[src/rtl/wb_arbiter_if.sv]
// Writeback arbiter bus bundle: producer handshakes (ALU = port A,
// LSU = port B), flush, and the register-file write port.
// pending_mask exists only when WB_PENDING_EN is defined.
// slave  : arbiter view (consumes results, drives the write port)
// master : environment view (producers, flush source, register file)
interface wb_arbiter_if #(
  parameter int DATA_W = 32,
  parameter int ADDR_W = 5
);
  logic              flush;

  logic              a_valid;
  logic              a_ready;
  logic [ADDR_W-1:0] a_rd;
  logic [DATA_W-1:0] a_data;

  logic              b_valid;
  logic              b_ready;
  logic [ADDR_W-1:0] b_rd;
  logic [DATA_W-1:0] b_data;

  logic              wr_en;
  logic [ADDR_W-1:0] wr_addr;
  logic [DATA_W-1:0] wr_data;
  logic              idle;

`ifdef WB_PENDING_EN
  logic [31:0]       pending_mask;

  modport slave (
    input  flush,
    input  a_valid, a_rd, a_data,
    output a_ready,
    input  b_valid, b_rd, b_data,
    output b_ready,
    output wr_en, wr_addr, wr_data, idle,
    output pending_mask
  );

  modport master (
    output flush,
    output a_valid, a_rd, a_data,
    input  a_ready,
    output b_valid, b_rd, b_data,
    input  b_ready,
    input  wr_en, wr_addr, wr_data, idle,
    input  pending_mask
  );
`else
  modport slave (
    input  flush,
    input  a_valid, a_rd, a_data,
    output a_ready,
    input  b_valid, b_rd, b_data,
    output b_ready,
    output wr_en, wr_addr, wr_data, idle
  );

  modport master (
    output flush,
    output a_valid, a_rd, a_data,
    input  a_ready,
    output b_valid, b_rd, b_data,
    input  b_ready,
    input  wr_en, wr_addr, wr_data, idle
  );
`endif
endinterface

[src/rtl/wb_arbiter.sv]
// Writeback arbiter for the 32x32 register file.
// Two producers (ALU = A, LSU = B) each feed a DEPTH-entry FIFO; the FIFO
// heads are round-robin arbitrated (pointer moves only on contention) and
// the winner is registered onto the single register-file write port.
// Entries targeting x0 consume an arbitration slot but never assert wr_en.
// Optional: define WB_PENDING_EN to add pending_mask, a per-register
// scoreboard of writes still queued or currently on the write port.
module wb_arbiter #(
  parameter int DEPTH  = 4,
  parameter int DATA_W = 32,
  parameter int ADDR_W = 5
) (
  input  logic        clk,
  input  logic        reset,
  wb_arbiter_if.slave bus
);

  localparam int               PTR_W    = (DEPTH > 1) ? $clog2(DEPTH) : 1;
  localparam int               CNT_W    = PTR_W + 1;
  localparam logic [CNT_W-1:0] FULL_CNT = CNT_W'(DEPTH);
  localparam int               NSRC     = 2;

  // round-robin pointer encoding: which source wins the next contended slot
  localparam logic RR_A = 1'b0;
  localparam logic RR_B = 1'b1;

  // per-source FIFO storage and bookkeeping, index 0 = A, 1 = B
  logic [ADDR_W-1:0] rd_mem   [NSRC][DEPTH];
  logic [DATA_W-1:0] data_mem [NSRC][DEPTH];
  logic [PTR_W-1:0]  wr_ptr   [NSRC];
  logic [PTR_W-1:0]  rd_ptr   [NSRC];
  logic [CNT_W-1:0]  count    [NSRC];

  logic              rr;

  // per-source handshake view
  logic [NSRC-1:0]   in_valid;
  logic [ADDR_W-1:0] in_rd    [NSRC];
  logic [DATA_W-1:0] in_data  [NSRC];
  logic [NSRC-1:0]   ready;
  logic [NSRC-1:0]   not_empty;
  logic [NSRC-1:0]   push;
  logic [NSRC-1:0]   pop;

  // selected head entry
  logic [ADDR_W-1:0] head_rd;
  logic [DATA_W-1:0] head_data;
  logic              head_writes;

  // registered write port
  logic              wr_en_q;
  logic [ADDR_W-1:0] wr_addr_q;
  logic [DATA_W-1:0] wr_data_q;

  // gather both producer ports into indexable form
  always_comb begin
    in_valid   = {bus.b_valid, bus.a_valid};
    in_rd[0]   = bus.a_rd;
    in_rd[1]   = bus.b_rd;
    in_data[0] = bus.a_data;
    in_data[1] = bus.b_data;
  end

  // ready depends on the count register only, so a same-cycle pop never frees a slot early
  always_comb begin
    ready     = '0;
    not_empty = '0;
    push      = '0;
    for (int unsigned s = 0; s < NSRC; s++) begin
      ready[s]     = (count[s] != FULL_CNT);
      not_empty[s] = (count[s] != '0);
      push[s]      = in_valid[s] && ready[s];
    end
  end

  // one pop per cycle: lone head wins outright, contention goes to the RR pointer
  always_comb begin
    pop = '0;
    if (not_empty[0] && not_empty[1]) begin
      pop = (rr == RR_A) ? 2'b01 : 2'b10;
    end else begin
      pop = not_empty;
    end
    if (pop[1]) begin
      head_rd   = rd_mem[1][rd_ptr[1]];
      head_data = data_mem[1][rd_ptr[1]];
    end else begin
      head_rd   = rd_mem[0][rd_ptr[0]];
      head_data = data_mem[0][rd_ptr[0]];
    end
    head_writes = (|pop) && (head_rd != '0);
  end

  // FIFO pointers and occupancy; flush overrides any push or pop
  always_ff @(posedge clk or negedge reset) begin
    if (!reset) begin
      for (int unsigned s = 0; s < NSRC; s++) begin
        wr_ptr[s] <= '0;
        rd_ptr[s] <= '0;
        count[s]  <= '0;
      end
    end else if (bus.flush) begin
      for (int unsigned s = 0; s < NSRC; s++) begin
        wr_ptr[s] <= '0;
        rd_ptr[s] <= '0;
        count[s]  <= '0;
      end
    end else begin
      for (int unsigned s = 0; s < NSRC; s++) begin
        if (push[s]) begin
          wr_ptr[s] <= wr_ptr[s] + PTR_W'(1);
        end
        if (pop[s]) begin
          rd_ptr[s] <= rd_ptr[s] + PTR_W'(1);
        end
        if (push[s] && !pop[s]) begin
          count[s] <= count[s] + CNT_W'(1);
        end else if (!push[s] && pop[s]) begin
          count[s] <= count[s] - CNT_W'(1);
        end
      end
    end
  end

  // FIFO payload storage; no reset needed since occupancy gates every read
  always_ff @(posedge clk) begin
    for (int unsigned s = 0; s < NSRC; s++) begin
      if (push[s] && !bus.flush) begin
        rd_mem[s][wr_ptr[s]]   <= in_rd[s];
        data_mem[s][wr_ptr[s]] <= in_data[s];
      end
    end
  end

  // round-robin pointer flips only when both heads competed for the slot
  always_ff @(posedge clk or negedge reset) begin
    if (!reset) begin
      rr <= RR_A;
    end else if (bus.flush) begin
      rr <= RR_A;
    end else if (not_empty[0] && not_empty[1]) begin
      rr <= ~rr;
    end
  end

  // output stage: one-cycle write pulse per popped non-x0 entry, address/data hold otherwise
  always_ff @(posedge clk or negedge reset) begin
    if (!reset) begin
      wr_en_q   <= 1'b0;
      wr_addr_q <= '0;
      wr_data_q <= '0;
    end else if (bus.flush) begin
      wr_en_q   <= 1'b0;
    end else if (head_writes) begin
      wr_en_q   <= 1'b1;
      wr_addr_q <= head_rd;
      wr_data_q <= head_data;
    end else begin
      wr_en_q   <= 1'b0;
    end
  end

  // drive the bus outputs
  always_comb begin
    bus.a_ready = ready[0];
    bus.b_ready = ready[1];
    bus.wr_en   = wr_en_q;
    bus.wr_addr = wr_addr_q;
    bus.wr_data = wr_data_q;
    bus.idle    = !not_empty[0] && !not_empty[1] && !wr_en_q;
  end

`ifdef WB_PENDING_EN
  logic [31:0]      pend;
  logic [PTR_W-1:0] offs;

  // a slot is live when its distance from the read pointer is below the count
  always_comb begin
    pend = '0;
    offs = '0;
    for (int unsigned s = 0; s < NSRC; s++) begin
      for (int unsigned i = 0; i < DEPTH; i++) begin
        offs = PTR_W'(i) - rd_ptr[s];
        if (CNT_W'(offs) < count[s]) begin
          pend[rd_mem[s][i]] = 1'b1;
        end
      end
    end
    if (wr_en_q) begin
      pend[wr_addr_q] = 1'b1;
    end
    pend[0] = 1'b0;
    bus.pending_mask = pend;
  end
`endif

endmodule
[src/flat_wrapper.sv]
// flat-port wrapper written by rule: the top's interface ports become plain ports
module wb_arbiter_flat 
#(
  parameter int DEPTH  = 4,
  parameter int DATA_W = 32,
  parameter int ADDR_W = 5
)
  (clk, reset, bus_flush, bus_a_valid, bus_a_rd, bus_a_data, bus_a_ready, bus_b_valid, bus_b_rd, bus_b_data, bus_b_ready, bus_wr_en, bus_wr_addr, bus_wr_data, bus_idle);
  wb_arbiter_if #(.DATA_W(DATA_W), .ADDR_W(ADDR_W)) bus_i ();
  input  logic clk;
  input  logic reset;
  input wire logic [$bits(bus_i.flush)-1:0] bus_flush;
  input wire logic [$bits(bus_i.a_valid)-1:0] bus_a_valid;
  input wire logic [$bits(bus_i.a_rd)-1:0] bus_a_rd;
  input wire logic [$bits(bus_i.a_data)-1:0] bus_a_data;
  output wire logic [$bits(bus_i.a_ready)-1:0] bus_a_ready;
  input wire logic [$bits(bus_i.b_valid)-1:0] bus_b_valid;
  input wire logic [$bits(bus_i.b_rd)-1:0] bus_b_rd;
  input wire logic [$bits(bus_i.b_data)-1:0] bus_b_data;
  output wire logic [$bits(bus_i.b_ready)-1:0] bus_b_ready;
  output wire logic [$bits(bus_i.wr_en)-1:0] bus_wr_en;
  output wire logic [$bits(bus_i.wr_addr)-1:0] bus_wr_addr;
  output wire logic [$bits(bus_i.wr_data)-1:0] bus_wr_data;
  output wire logic [$bits(bus_i.idle)-1:0] bus_idle;
  assign bus_i.flush = bus_flush;
  assign bus_i.a_valid = bus_a_valid;
  assign bus_i.a_rd = bus_a_rd;
  assign bus_i.a_data = bus_a_data;
  assign bus_a_ready = bus_i.a_ready;
  assign bus_i.b_valid = bus_b_valid;
  assign bus_i.b_rd = bus_b_rd;
  assign bus_i.b_data = bus_b_data;
  assign bus_b_ready = bus_i.b_ready;
  assign bus_wr_en = bus_i.wr_en;
  assign bus_wr_addr = bus_i.wr_addr;
  assign bus_wr_data = bus_i.wr_data;
  assign bus_idle = bus_i.idle;
  wb_arbiter #(.DEPTH(DEPTH), .DATA_W(DATA_W), .ADDR_W(ADDR_W)) u_core (.clk(clk), .reset(reset), .bus(bus_i));
endmodule
[config.mk]
export PLATFORM = asap7
export DESIGN_NAME = wb_arbiter_flat
export DESIGN_NICKNAME = d
export VERILOG_FILES = /design/src/rtl/wb_arbiter_if.sv /design/src/rtl/wb_arbiter.sv /design/src/flat_wrapper.sv
export SDC_FILE = /design/constraint.sdc
export NUM_CORES = 1
export LEC_CHECK = 0
export BUFFER_PORTS_ARGS = -buffer_cell BUFx4_ASAP7_75t_R
export CAP_MARGIN = 20
export CORE_MARGIN = 2
export CORE_UTILIZATION = 66
export CORNER = BC
export DETAILED_ROUTE_END_ITERATION = 12
export PLACE_DENSITY = 0.93
export SKIP_LAST_GASP = 1
export SLEW_MARGIN = 20
export SYNTH_ARGS = -nofsm -noshare
export SYNTH_HDL_FRONTEND = slang
export SYNTH_SLANG_ARGS = --single-unit
export TNS_END_PERCENT = 5
[constraint.sdc]
# times in ps, capacitances in fF
create_clock -name clk -period 430 [get_ports clk]
set_input_delay 43 -clock clk [delete_from_list [all_inputs] [get_ports clk]]
set_output_delay 43 -clock clk [all_outputs]
set_load 1 [all_outputs]
# Word-level counts from Yosys, hierarchy flattened
# Memory sizes are Yosys's and may differ from the RTL's.
# Index checks and enable logic that the tools add are counted.
# totals
ramBits	296
memories	2
out_inout_bits	41
reg_bits	53
# classes
n_addsub	8
eq_ne	2
order_cmp	6
n_mux	45
reduce_logical	34
bitwise	6
# mem_list
memory	words	width	read_ports	rd_ports_with_merged_regs	write_ports	line_no	text
u_core.data_mem	2	128	2	0	2	wb_arbiter.sv:29	logic [DATA_W-1:0] data_mem [NSRC][DEPTH];
u_core.rd_mem	2	20	2	0	2	wb_arbiter.sv:28	logic [ADDR_W-1:0] rd_mem [NSRC][DEPTH];
# op_table
op	n
2-to-1 mux 128 bit	2
2-to-1 mux 32 bit	7
binary-select mux 32 bit (select 2 bit)	2
demux 32 bit (select 2 bit)	2
2-to-1 mux 20 bit	2
2-to-1 mux 5 bit	7
binary-select mux 5 bit (select 2 bit)	2
demux 5 bit (select 2 bit)	2
logical AND 1 bit	14
greater-or-equal comparator 3 bit, second input constant	4
2-to-1 mux 2 bit	6
2-to-1 mux 3 bit	4
NOT 2 -> 3 bit	4
nonzero test 3 bit	4
nonzero test 2 bit	5
adder 2 x 1 -> 2 bit, second input constant	4
zero test 1 bit	8
2-to-1 mux 4 bit	2
adder 3 x 1 -> 3 bit, second input constant	2
less-than comparator 3 x 1 -> 1 bit, second input constant	2
2-to-1 mux 1 bit	6
2-to-1 mux 6 bit	1
!= test 3 bit, second input constant	2
subtractor 3 x 1 -> 3 bit, second input constant	2
4 further kinds	5

# Depth between registers and ports, before layout
# Gate-level depths: netlist (run 1).
# logic_depth
ltp_word	9
ltp_mapped	10
ltp_nobuf	6

# Least setup slack after synthesis (run 1)
# OpenSTA, ideal clock, no wires.
# synth_path
path_kind	reg2reg
start	reg u_core.count[1] (netlist bit)
end	reg u_core.wr_data_q[20] (netlist: u_core.bus.wr_data[20])
arrival_ps	235.2
synth_period_minus_slack_ps	249.9
path_stages_with_launch	10
path_slack_ps	180.1
cell_sequence	DFFASRHQNx1 AND3x1 BUFx6f AO21x1 OR3x1 BUFx3 NAND2x2 BUFx6f OA31x2 AND3x2
# synth_via
elab_chain_len	7
word_cells_on_any_way	9
# synth_rtl
item	line_no	text
from (decl)	wb_arbiter.sv:32	logic [CNT_W-1:0] count [NSRC];
from (signal, indexed assignment)	wb_arbiter.sv:117	count[s] <= count[s] + CNT_W'(1);
from (signal, indexed assignment)	wb_arbiter.sv:119	count[s] <= count[s] - CNT_W'(1);
nonzero test 3 bit (*)	wb_arbiter.sv:71	not_empty[s] = (count[s] != '0);
logical AND 1 bit	wb_arbiter.sv:79	if (not_empty[0] && not_empty[1]) begin
2-to-1 mux 2 bit (*)	wb_arbiter.sv:79	
2-to-1 mux 5 bit	wb_arbiter.sv:84	if (pop[1]) begin
nonzero test 5 bit	wb_arbiter.sv:91	head_writes = (|pop) && (head_rd != '0);
logical AND 1 bit	wb_arbiter.sv:91	
AND reduction 2 bit (no source line)	n/a	
to (signal assigned)	wb_arbiter.sv:157	wr_data_q <= head_data;
to (decl)	wb_arbiter.sv:53	logic [DATA_W-1:0] wr_data_q;
# Mark *: on every way between the ends. The rest lies on a longest branch, timed or not.
# A chain may end at the register's enable or synchronous reset.

# Worst setup path in the final report (run 1)
# layout_path
start	reg u_core.count[1] (netlist bit)
end	reg u_core.wr_data_q[4] (netlist: u_core.bus.wr_data[4])
# Same word-level chain as after synthesis.

==> results of run 1 <==
[registers in the layout, summed over array words and instances (netlist names)]
name / cells
u_core.rr: 1
u_core.rd_ptr: 4
u_core.bus.wr_data: 32
u_core.data_mem: 256
u_core.wr_ptr: 4
u_core.bus.wr_addr: 5
u_core.count: 6
u_core.rd_mem: 40
u_core.bus.wr_en: 1
[metal layers]
metal	global-route usage	up-vias
M4	0.0240	158
M6	0	0
M7	0	-
M3	0.237	1245
M1	-	7021
M5	0.0276	0
M2	0.240	9492
[tightest hold or removal path, cell delays in order]
cell   delay (ps)
BUFx2          10
BUFx2          12
BUFx4          30
[cell families (layout without fill, tap and decap cells)]
group / after synthesis / after routing / synth area share
AND/OR/NAND/NOR: 651 / 651 / 0.233
other: 1 / 53 / 0.000174
AO/OA/AOI/OAI: 600 / 600 / 0.253
buffers and inverters: 356 / 578 / 0.0837
XOR/XNOR: 10 / 10 / 0.00639
flip-flops: 349 / 349 / 0.424
[through the flow]
stage	cells	utilization	hold slack [ps]	power, mW
after floorplan	2019	-	26.1	5.85
after global placement	2153	0.700	45.9	6.17
after detailed placement	2153	0.700	45.8	6.24
after CTS	2351	0.751	0.0107	7.22
after global routing	2383	0.757	0.0445	7.46
final	2383	0.757	2.59	7.25
[power by group]
part | internal, mW | total, mW | switching (mW)
Combinational | 1.92 | 3.59 | 1.67
Sequential | 2.22 | 2.70 | 0.477
Clock | 0.525 | 0.965 | 0.440
[cell usage in the layout (no fill, tap or decap), types with 35 or more instances in the layout]
master	count
OA211x2	115
NAND2x1	153
BUFx2	173
NOR2x1	329
AO21x1	364
BUFx4	125
OR4x1	37
BUFx8	36
AO221x1	36
INVx1	197
DFFHQNx1	296
TIEHIx1	53
OR3x1	50
OA21x2	36
OA31x2	35
DFFASRHQNx1	53
[how the worst max path moves through the flow]
stage | start | endpoint | cells past startpoint | slack [ps]
floorplan | u_core.count[1] | u_core.bus.wr_data[20] | 9 | 180
global placement | u_core.rd_ptr[3] | u_core.bus.wr_addr[0] | 7 | 109
detailed placement | u_core.rd_ptr[3] | u_core.bus.wr_data[2] | 7 | 103
CTS | u_core.rd_ptr[3] | u_core.bus.wr_data[11] | 7 | 99
global route | u_core.rd_ptr[3] | u_core.bus.wr_data[11] | 7 | 80
finish | u_core.count[1] | u_core.bus.wr_data[4] | 6 | 90
[cell type report]
type	count	area share
tap	142	0.0147
tie	53	0.00822
clock inverter	3	0.00165
timing repair buffer	309	0.0965
clock buffer	69	0.0333
inverter	197	0.0305
sequential	349	0.377
multi-input combinational	1261	0.438
==> results.txt, run 1 <==
Reg2reg setup slack: 90 ps
Area contributors post-synth: DFFHQNx1 (34%), AO21x1 (13%), NOR2x1 (12%), DFFASRHQNx1 (8.0%), OA211x2 (5.3%)
Max-Cap Viols: 0
Least-Margin Pin Slew: 157 ps
Min Tclk post-route: 340 ps
M2 wire length: 1.69 mm
Hpwl dp: 3.37 mm
Clk buf depth: 3
First-pass GRT wire length: 8.22 mm
Pwr Density: 25,700 nW/um^2
M4 wire length: 634 um
WL final: 5.19 mm
Top cells by count, synth: AO21x1 (365), NOR2x1 (331), DFFHQNx1 (296)
Clock skew: 5.34 ps
Seq cells post-synth: 349
Worst stage delay on the critical path: 64 ps
CTS tree: built
Worst-skew pair later-pin latency: 74 ps
RSZ-0062 raised after global routing: no
CP Cell Sequence: AND3x1, AO21x1, OR3x1, NAND2x2, OA31x2, AND3x2
Yosys top cell area share: 0.344
Synth cell types: 31
Top routing layer in use: M5
Setup Fix Bufs, Post-CTS: 0
Num rows: 71
Period utilisation layout: 0.792
Overflow after GRT: 0
Ports: 120
Hold Fails Final Rpt: 0
Syn-to-layout area delta: 12.5%
CTS buffer count: 40
Routed len/inst: 2.18 um
Most frequent cell after synthesis: AO21x1
Die Wd: 23.5 um
Final setup TNS: 0 ps
Top FF cell, synth: DFFHQNx1
Mean Syn Cell Area: 0.128 um^2
Reg area: 106 um^2
Die area: 552 um^2
Port buffer count: 119
M3 Wirelength: 2.68 mm
ANT nets after route: 0
Routed vias/inst: 7.52
Vias in the first global route: 16.7k
Leakage: 164 nW
Buffers & Inverters on Critical Path: 0
CP endpoint kind: register
DRT iter0 DRCs: 600
Core area: 373 um^2
CTS clock-pin slew for the worst setup and hold paths: 12 ps
Slew headroom: 0.509
Via count: 17.9k
Pin count of the biggest net entering global routing: 74
Reg2reg end: u_core.bus.wr_data[4]
Clk sinks: 349
FILL cells: 1,740
Worst r2r src: u_core.count[1]
Crit Path Max Fanout: 37
Worst hold path type: in2async
Mapped Area: 251 um^2
Diodes inserted: 0
DP Area: 261 um^2
Count of final setup violators: 0
WS Path Type: reg2reg
Final Worst Setup Slack: 89.6 ps
Cell family contributing the most delay on the critical path: simple AND/OR/NAND/NOR gates
Cell taking the most area after synthesis: DFFHQNx1
Slew Viols, Final: 0
Pre-CTS WS: 103 ps
Sequential area share after synthesis: 0.424
GRT Util Overall: 0.109
Critical-path top delay cell: NAND2x2
Hold_buf cts: 126
Mapped Cells: 1,967
Ys async rst share: 0.152
R2r worst-path depth: 6
Die height: 23.5 um
Fmax: 2940 MHz
WP data required: 487 ps
Share of cells above drive strength 1: 0.284
DRC: 0
GP Congestion: 0.563
Startpoint types: register
Post-CTS Resized: 0
Initial Utilization: 0.673
Maximum VDD drop: 9200 uV
YS warnings: 1
H-tree depth: 2
Multi-input gate area: 124 um^2
Arr. time, crit path: 397 ps
Outcome: finished, final reports clean
Drt pass-1 iters: 5
Root buf cell: BUFx4
Fin nets: 2,290
Final Cell Area: 282 um^2
No activity file was read; power rests on OpenSTA's default activity.
==> run 2: changes to the inputs <==
--- a/config.mk
+++ b/config.mk
@@ -8,10 +8,10 @@
 export BUFFER_PORTS_ARGS = -buffer_cell BUFx4_ASAP7_75t_R
 export CAP_MARGIN = 20
 export CORE_MARGIN = 2
-export CORE_UTILIZATION = 66
+export CORE_UTILIZATION = 55
 export CORNER = BC
 export DETAILED_ROUTE_END_ITERATION = 12
-export PLACE_DENSITY = 0.93
+export PLACE_DENSITY = 0.84
 export SKIP_LAST_GASP = 1
 export SLEW_MARGIN = 20
 export SYNTH_ARGS = -nofsm -noshare
==> constraint.sdc (replaced) <==
# times in ps, capacitances in fF
create_clock -name clk -period 270 [get_ports clk]
set_input_delay 27 -clock clk [delete_from_list [all_inputs] [get_ports clk]]
set_output_delay 27 -clock clk [all_outputs]
set_load 1 [all_outputs]
==> run 2 against run 1 <==
Against the previous run: cell count is 1.2% higher; via count shrank 0.46%; critical path type unchanged; register-to-register slack worse by 89 ps; design area increased by 1.4%; highest routed layer unchanged; largest cell class unchanged.
==> results.txt, run 2 (synthesis results as in run 1) <==
Outcome: finished, final reports clean
GRT Util Overall: 0.0957 (-0.0136)
Root buf cell: BUFx8
Die height: 25.4 um (+7.9%)
Post-CTS Resized: 0 (unchanged)
Critical-path top delay cell: DFFASRHQNx1
Startpoint types: register
Placed insts: 2,208 (+2.6%)
Overflow after GRT: 0 (unchanged)
Initial Utilization: 0.560 (-0.113)
Drt pass-1 iters: 5 (unchanged)
Multi-input gate area: 124 um^2 (unchanged)
Num rows: 78 (+9.9%)
CP Cell Sequence: BUFx6f, NAND2x1, OA211x2, OR4x1, NOR3x1, BUFx6f, OR4x1, AND3x2
Leakage: 170 nW (+4.0%)
Period utilisation layout: 0.997 (+0.205)
Max reg flops: 256 (unchanged)
Pwr Density: 40,600 nW/um^2 (+58%)
WP data required: 320 ps (-167 ps)
Worst-skew pair later-pin latency: 71 ps (-3 ps)
CP endpoint kind: register
Least-Margin Pin Slew: 215 ps (+57.9 ps)
First-pass GRT wire length: 8.30 mm (+0.96%)
Cell family contributing the most delay on the critical path: simple AND/OR/NAND/NOR gates
Clock skew: 9.42 ps (+4.08 ps)
Final setup TNS: 0 ps (unchanged)
Worst stage delay on the critical path: 61 ps (-3 ps)
Via count: 17.8k (-0.46%)
Routed len/inst: 2.19 um (+0.57%)
Commonest non-fill, non-tap cells in the layout: AO21x1 (364), NOR2x1 (329), DFFHQNx1 (296)
Min Tclk post-route: 269 ps (-71.2 ps)
Arr. time, crit path: 319 ps (-78 ps)
Diodes inserted: 0 (unchanged)
Syn-to-layout area delta: 14.0%
Clk buf depth: 3 (unchanged)
WL final: 5.28 mm (+1.8%)
Final Cell Area: 286 um^2 (+1.4%)
DRT iter0 DRCs: 615 (+2.5%)
FILL cells: 2,229 (+28%)
Die area: 643 um^2 (+16%)
Clk sinks: 349 (unchanged)
Die Wd: 25.4 um (+7.9%)
GP Congestion: 0.566 (+0.55%)
CTS tree: built
H-tree depth: 1 (-1)
WS Path Type: reg2reg
Crit Path Max Fanout: 35 (-5.4%)
ANT nets after route: 0 (unchanged)
DRC: 0 (unchanged)
Vias in the first global route: 16.5k (-1.1%)
CTS clock-pin slew for the worst setup and hold paths: 16 ps (+4 ps)
Hpwl dp: 3.65 mm (+8.3%)
Core area: 448 um^2 (+20%)
Pin count of the biggest net entering global routing: 75 (+1.4%)
Fin nets: 2,322 (+1.4%)
Most common cell after layout, fill and taps aside: AO21x1
RSZ-0062 raised after global routing: no
Slew headroom: 0.328 (-0.181)
Count of final setup violators: 0 (unchanged)
Worst hold path type: in2reg
Fmax: 3720 MHz (+26%)
Maximum VDD drop: 15,000 uV (+63%)
Share of cells above drive strength 1: 0.289 (+0.00476)
Port buffer count: 119 (unchanged)
Non-Filler Instances: 2,412 (+1.2%)
Hold Fails Final Rpt: 0 (unchanged)
Slew Viols, Final: 0 (unchanged)
CTS buffer count: 19 (-53%)
Reg area: 106 um^2 (unchanged)
Routed vias/inst: 7.39 (-1.7%)
Buffers & Inverters on Critical Path: 2 (+2)
DP Area: 266 um^2 (+2.0%)
Max-Cap Viols: 0 (unchanged)
Ports: 120 (unchanged)
## run 2: worst reg2reg max path: cells and delay by family, from the launching register on
family	cells	stage delay, ps
simple gates	5	112
flops	1	61
buf+inv	2	50
compound gates	1	27
## run 2: timing repair
item	CTS	global route
setup endpoints to repair	0	10
hold buffers	161	7
hold endpoints to repair	352	14
setup buffers	0	2
## run 2: final timing paths
kind	from	to	slack, ps	depth (start not counted)
max in group asynchronous	reset	u_core.bus.wr_data[24]	205	3
min in group asynchronous	reset	u_core.bus.wr_data[3]	12	3
hold reg to reg	u_core.data_mem[0][136]	u_core.data_mem[0][136]	47	2
hold / removal	bus_a_data[27]	u_core.data_mem[0][27]	2	4
setup / recovery	u_core.rd_ptr[2]	u_core.bus.wr_data[13]	0.8	8
setup reg to reg	u_core.rd_ptr[2]	u_core.bus.wr_data[13]	0.8	8
## run 2: cell type report
type / count / share of cell area
multi-input cells: 1261 / 0.432
flip-flops and latches: 349 / 0.372
repair buffers: 362 / 0.115
inverters: 197 / 0.0301
clock buffers: 28 / 0.0248
well taps: 156 / 0.0159
tie cells: 53 / 0.00810
clock inverters: 6 / 0.00209
## run 2: per-stage QoR
step / utilization / hold WS (ps) / setup slack (ps) / total power, mW
finish: 0.638 / 1.96 / 0.826 / 11.6
global route: 0.638 / -0.00900 / 0.369 / 12.0
CTS: 0.637 / 0.0417 / 10.1 / 11.6
detailed placement: 0.594 / 43.6 / 13.7 / 10.1
global placement: 0.594 / 42.8 / 18.6 / 10.0
floorplan: - / 10.1 / 20.1 / 9.31
## run 2: layer usage
metal	up-vias	track usage	wire length (um)
M1	7068	-	-
M7	-	0	0
M2	9536	0.219	1820
M3	1113	0.207	2720
M4	117	0.0194	590
M5	0	0.0162	151
M6	0	0	0
## run 2: where the power goes
group / internal, mW / switching (mW) / total, mW
Clock: 0.745 / 0.702 / 1.45
Combinational: 3.18 / 2.73 / 5.92
Sequential: 3.53 / 0.717 / 4.25
==> run 3: changes to the inputs <==
--- a/config.mk
+++ b/config.mk
@@ -12,6 +12,7 @@
 export CORNER = BC
 export DETAILED_ROUTE_END_ITERATION = 12
 export PLACE_DENSITY = 0.84
+export REMOVE_ABC_BUFFERS = 1
 export SKIP_LAST_GASP = 1
 export SLEW_MARGIN = 20
 export SYNTH_ARGS = -nofsm -noshare
==> run 3 against run 2 <==
Against the previous run: non-clock buffer count is 10 lower; clock-buffer cell count grew 1; critical path depth down 1; largest cell class unchanged.
==> results.txt, run 3 (synthesis results as in run 1) <==
Leakage: 169 nW (-1.0%)
Root buf cell: BUFx8
H-tree depth: 1 (unchanged)
Multi-input gate area: 124 um^2 (unchanged)
Syn-to-layout area delta: 13.5%
Via count: 17.9k (+0.49%)
Share of cells above drive strength 1: 0.285 (-0.00380)
Non-Filler Instances: 2,400 (-0.50%)
Hold Path Sink: u_core.rd_mem[0][30]
Fin nets: 2,312 (-0.43%)
DP Area: 265 um^2 (-0.23%)
RSZ-0062 raised after global routing: no
Reg2reg end: u_core.bus.wr_data[3]
Worst r2r src: u_core.rd_ptr[3]
WS Path Type: reg2reg
Max reg flops: 256 (unchanged)
Outcome: finished, final reports clean
GRT Util Overall: 0.0944 (-0.00127)
Port buffer count: 119 (unchanged)
CTS tree: built
Core area: 448 um^2 (unchanged)
Maximum VDD drop: 18,500 uV (+24%)
Reg2reg setup slack: 6 ps (+5 ps)
Clock skew: 9.00 ps (-0.414 ps)
DRT iter0 DRCs: 565 (-8.1%)
GP Congestion: 0.561 (-0.85%)
WP data required: 321 ps (+2 ps)
Pwr Density: 40,500 nW/um^2 (-0.33%)
Clk sinks: 349 (unchanged)
DRC: 0 (unchanged)
M2 wire length: 1.84 mm (+1.2%)
M3 Wirelength: 2.65 mm (-2.5%)
Num rows: 78 (unchanged)
Crit Path Max Fanout: 24 (-31%)
Commonest non-fill, non-tap cells in the layout: AO21x1 (364), NOR2x1 (329), DFFHQNx1 (296)
Arr. time, crit path: 316 ps (-3 ps)
Hold_buf cts: 161 (unchanged)
Slew Viols, Final: 0 (unchanged)
Drt pass-1 iters: 5 (unchanged)
FILL cells: 2,199 (-1.3%)
ANT nets after route: 0 (unchanged)
M4 wire length: 597 um (+1.2%)
CP endpoint kind: register
Reg area: 106 um^2 (unchanged)
Die Wd: 25.4 um (unchanged)
Hold Fails Final Rpt: 0 (unchanged)
Overflow after GRT: 0 (unchanged)
Min Hold Slack: 1.65 ps (-0.306 ps)
Period utilisation layout: 0.979 (-0.0182)
Fmax: 3780 MHz (+1.9%)
Hold Path Depth: 4 (unchanged)
Clk buf depth: 3 (unchanged)
Hold path startpoint: bus_b_rd[0]
Post-CTS Resized: 0 (unchanged)
Die area: 643 um^2 (unchanged)
Placed insts: 2,205 (-0.14%)
Vias in the first global route: 16.3k (-1.6%)
Die height: 25.4 um (unchanged)
Setup Fix Bufs, Post-CTS: 0 (unchanged)
Count of final setup violators: 0 (unchanged)
Ports: 120 (unchanged)
Max-Cap Viols: 0 (unchanged)
CTS clock-pin slew for the worst setup and hold paths: 18 ps (about the same)
Routed vias/inst: 7.47 (+1.0%)
First-pass GRT wire length: 8.20 mm (-1.2%)
Hpwl dp: 3.57 mm (-2.1%)
Worst hold path type: in2reg
Slew headroom: 0.355 (+0.0272)
Most common cell after layout, fill and taps aside: AO21x1
Startpoint types: register
Diodes inserted: 0 (unchanged)
Routed len/inst: 2.17 um (-0.66%)
WL final: 5.22 mm (-1.2%)
Min Tclk post-route: 264 ps (-4.90 ps)
Initial Utilization: 0.560 (unchanged)
Worst-skew pair later-pin latency: 71 ps (about the same)
R2r worst-path depth: 7 (-1)
Final Cell Area: 285 um^2 (-0.52%)
Least-Margin Pin Slew: 206 ps (-8.69 ps)
Pin count of the biggest net entering global routing: 55 (-27%)
CTS buffer count: 19 (unchanged)
## run 3: report_power, final
group          internal (mW)  switching [mW]  total [mW]
clock network          0.702           0.683        1.38
logic                   3.16            2.73        5.88
registers               3.53           0.714        4.25
total                   7.39            4.12        11.5
## run 3: per-stage QoR
| step | worst slack, ps | power [mW] | util | TNS (ps) |
|---|---|---|---|---|
| 4_1_cts | 12.5 | 11.5 | 0.635 | 0 |
| 3_3_place_gp | 24.4 | 9.98 | 0.592 | 0 |
| 2_1_floorplan | -390 | 8.91 | - | -41614 |
| 3_5_place_dp | 19.8 | 10.1 | 0.592 | 0 |
| 6_report | 5.73 | 11.5 | 0.635 | 0 |
| 5_1_grt | 1.50 | 11.8 | 0.635 | 0 |
## run 3: worst max path at each step
stage,start,end,slack (ps),cells after the start
finish,u_core.rd_ptr[3],u_core.bus.wr_data[3],6,7
global route,u_core.rd_ptr[3],u_core.bus.wr_data[17],2,7
CTS,u_core.rd_ptr[3],u_core.bus.wr_data[6],12,7
detailed placement,u_core.rd_ptr[3],u_core.bus.wr_data[6],20,7
global placement,u_core.rd_ptr[0],u_core.bus.wr_addr[0],24,8
floorplan,u_core.rd_ptr[0],u_core.bus.wr_data[10],-390,5
## run 3: per-layer routing
layer  GRT usage  vias to the layer above  part of all wire
M7             0                        -                 0
M6             0                        0                 0
M5        0.0152                        0             0.025
M4        0.0211                      113              0.11
M3         0.203                     1110              0.51
M2         0.217                     9653              0.35
M1             -                     7046                 -
## run 3: final cells by class
| type | instances | share of cell area |
|---|---|---|
| Timing Repair Buffer | 352 | 0.111 |
| Multi-Input combinational cell | 1261 | 0.434 |
| Sequential cell | 349 | 0.374 |
| Clock buffer | 29 | 0.0240 |
| Inverter | 197 | 0.0303 |
| Clock inverter | 3 | 0.00184 |
| Tap cell | 156 | 0.0160 |
| Tie cell | 53 | 0.00815 |
## run 3: worst max-delay path: stages (launching register included)
cell         delay (ps)
DFFASRHQNx1          46
INVx1                29
OA211x2              43
OR3x1                28
NAND2x2              12
BUFx6f               22
OA31x2               29
AND3x2               20
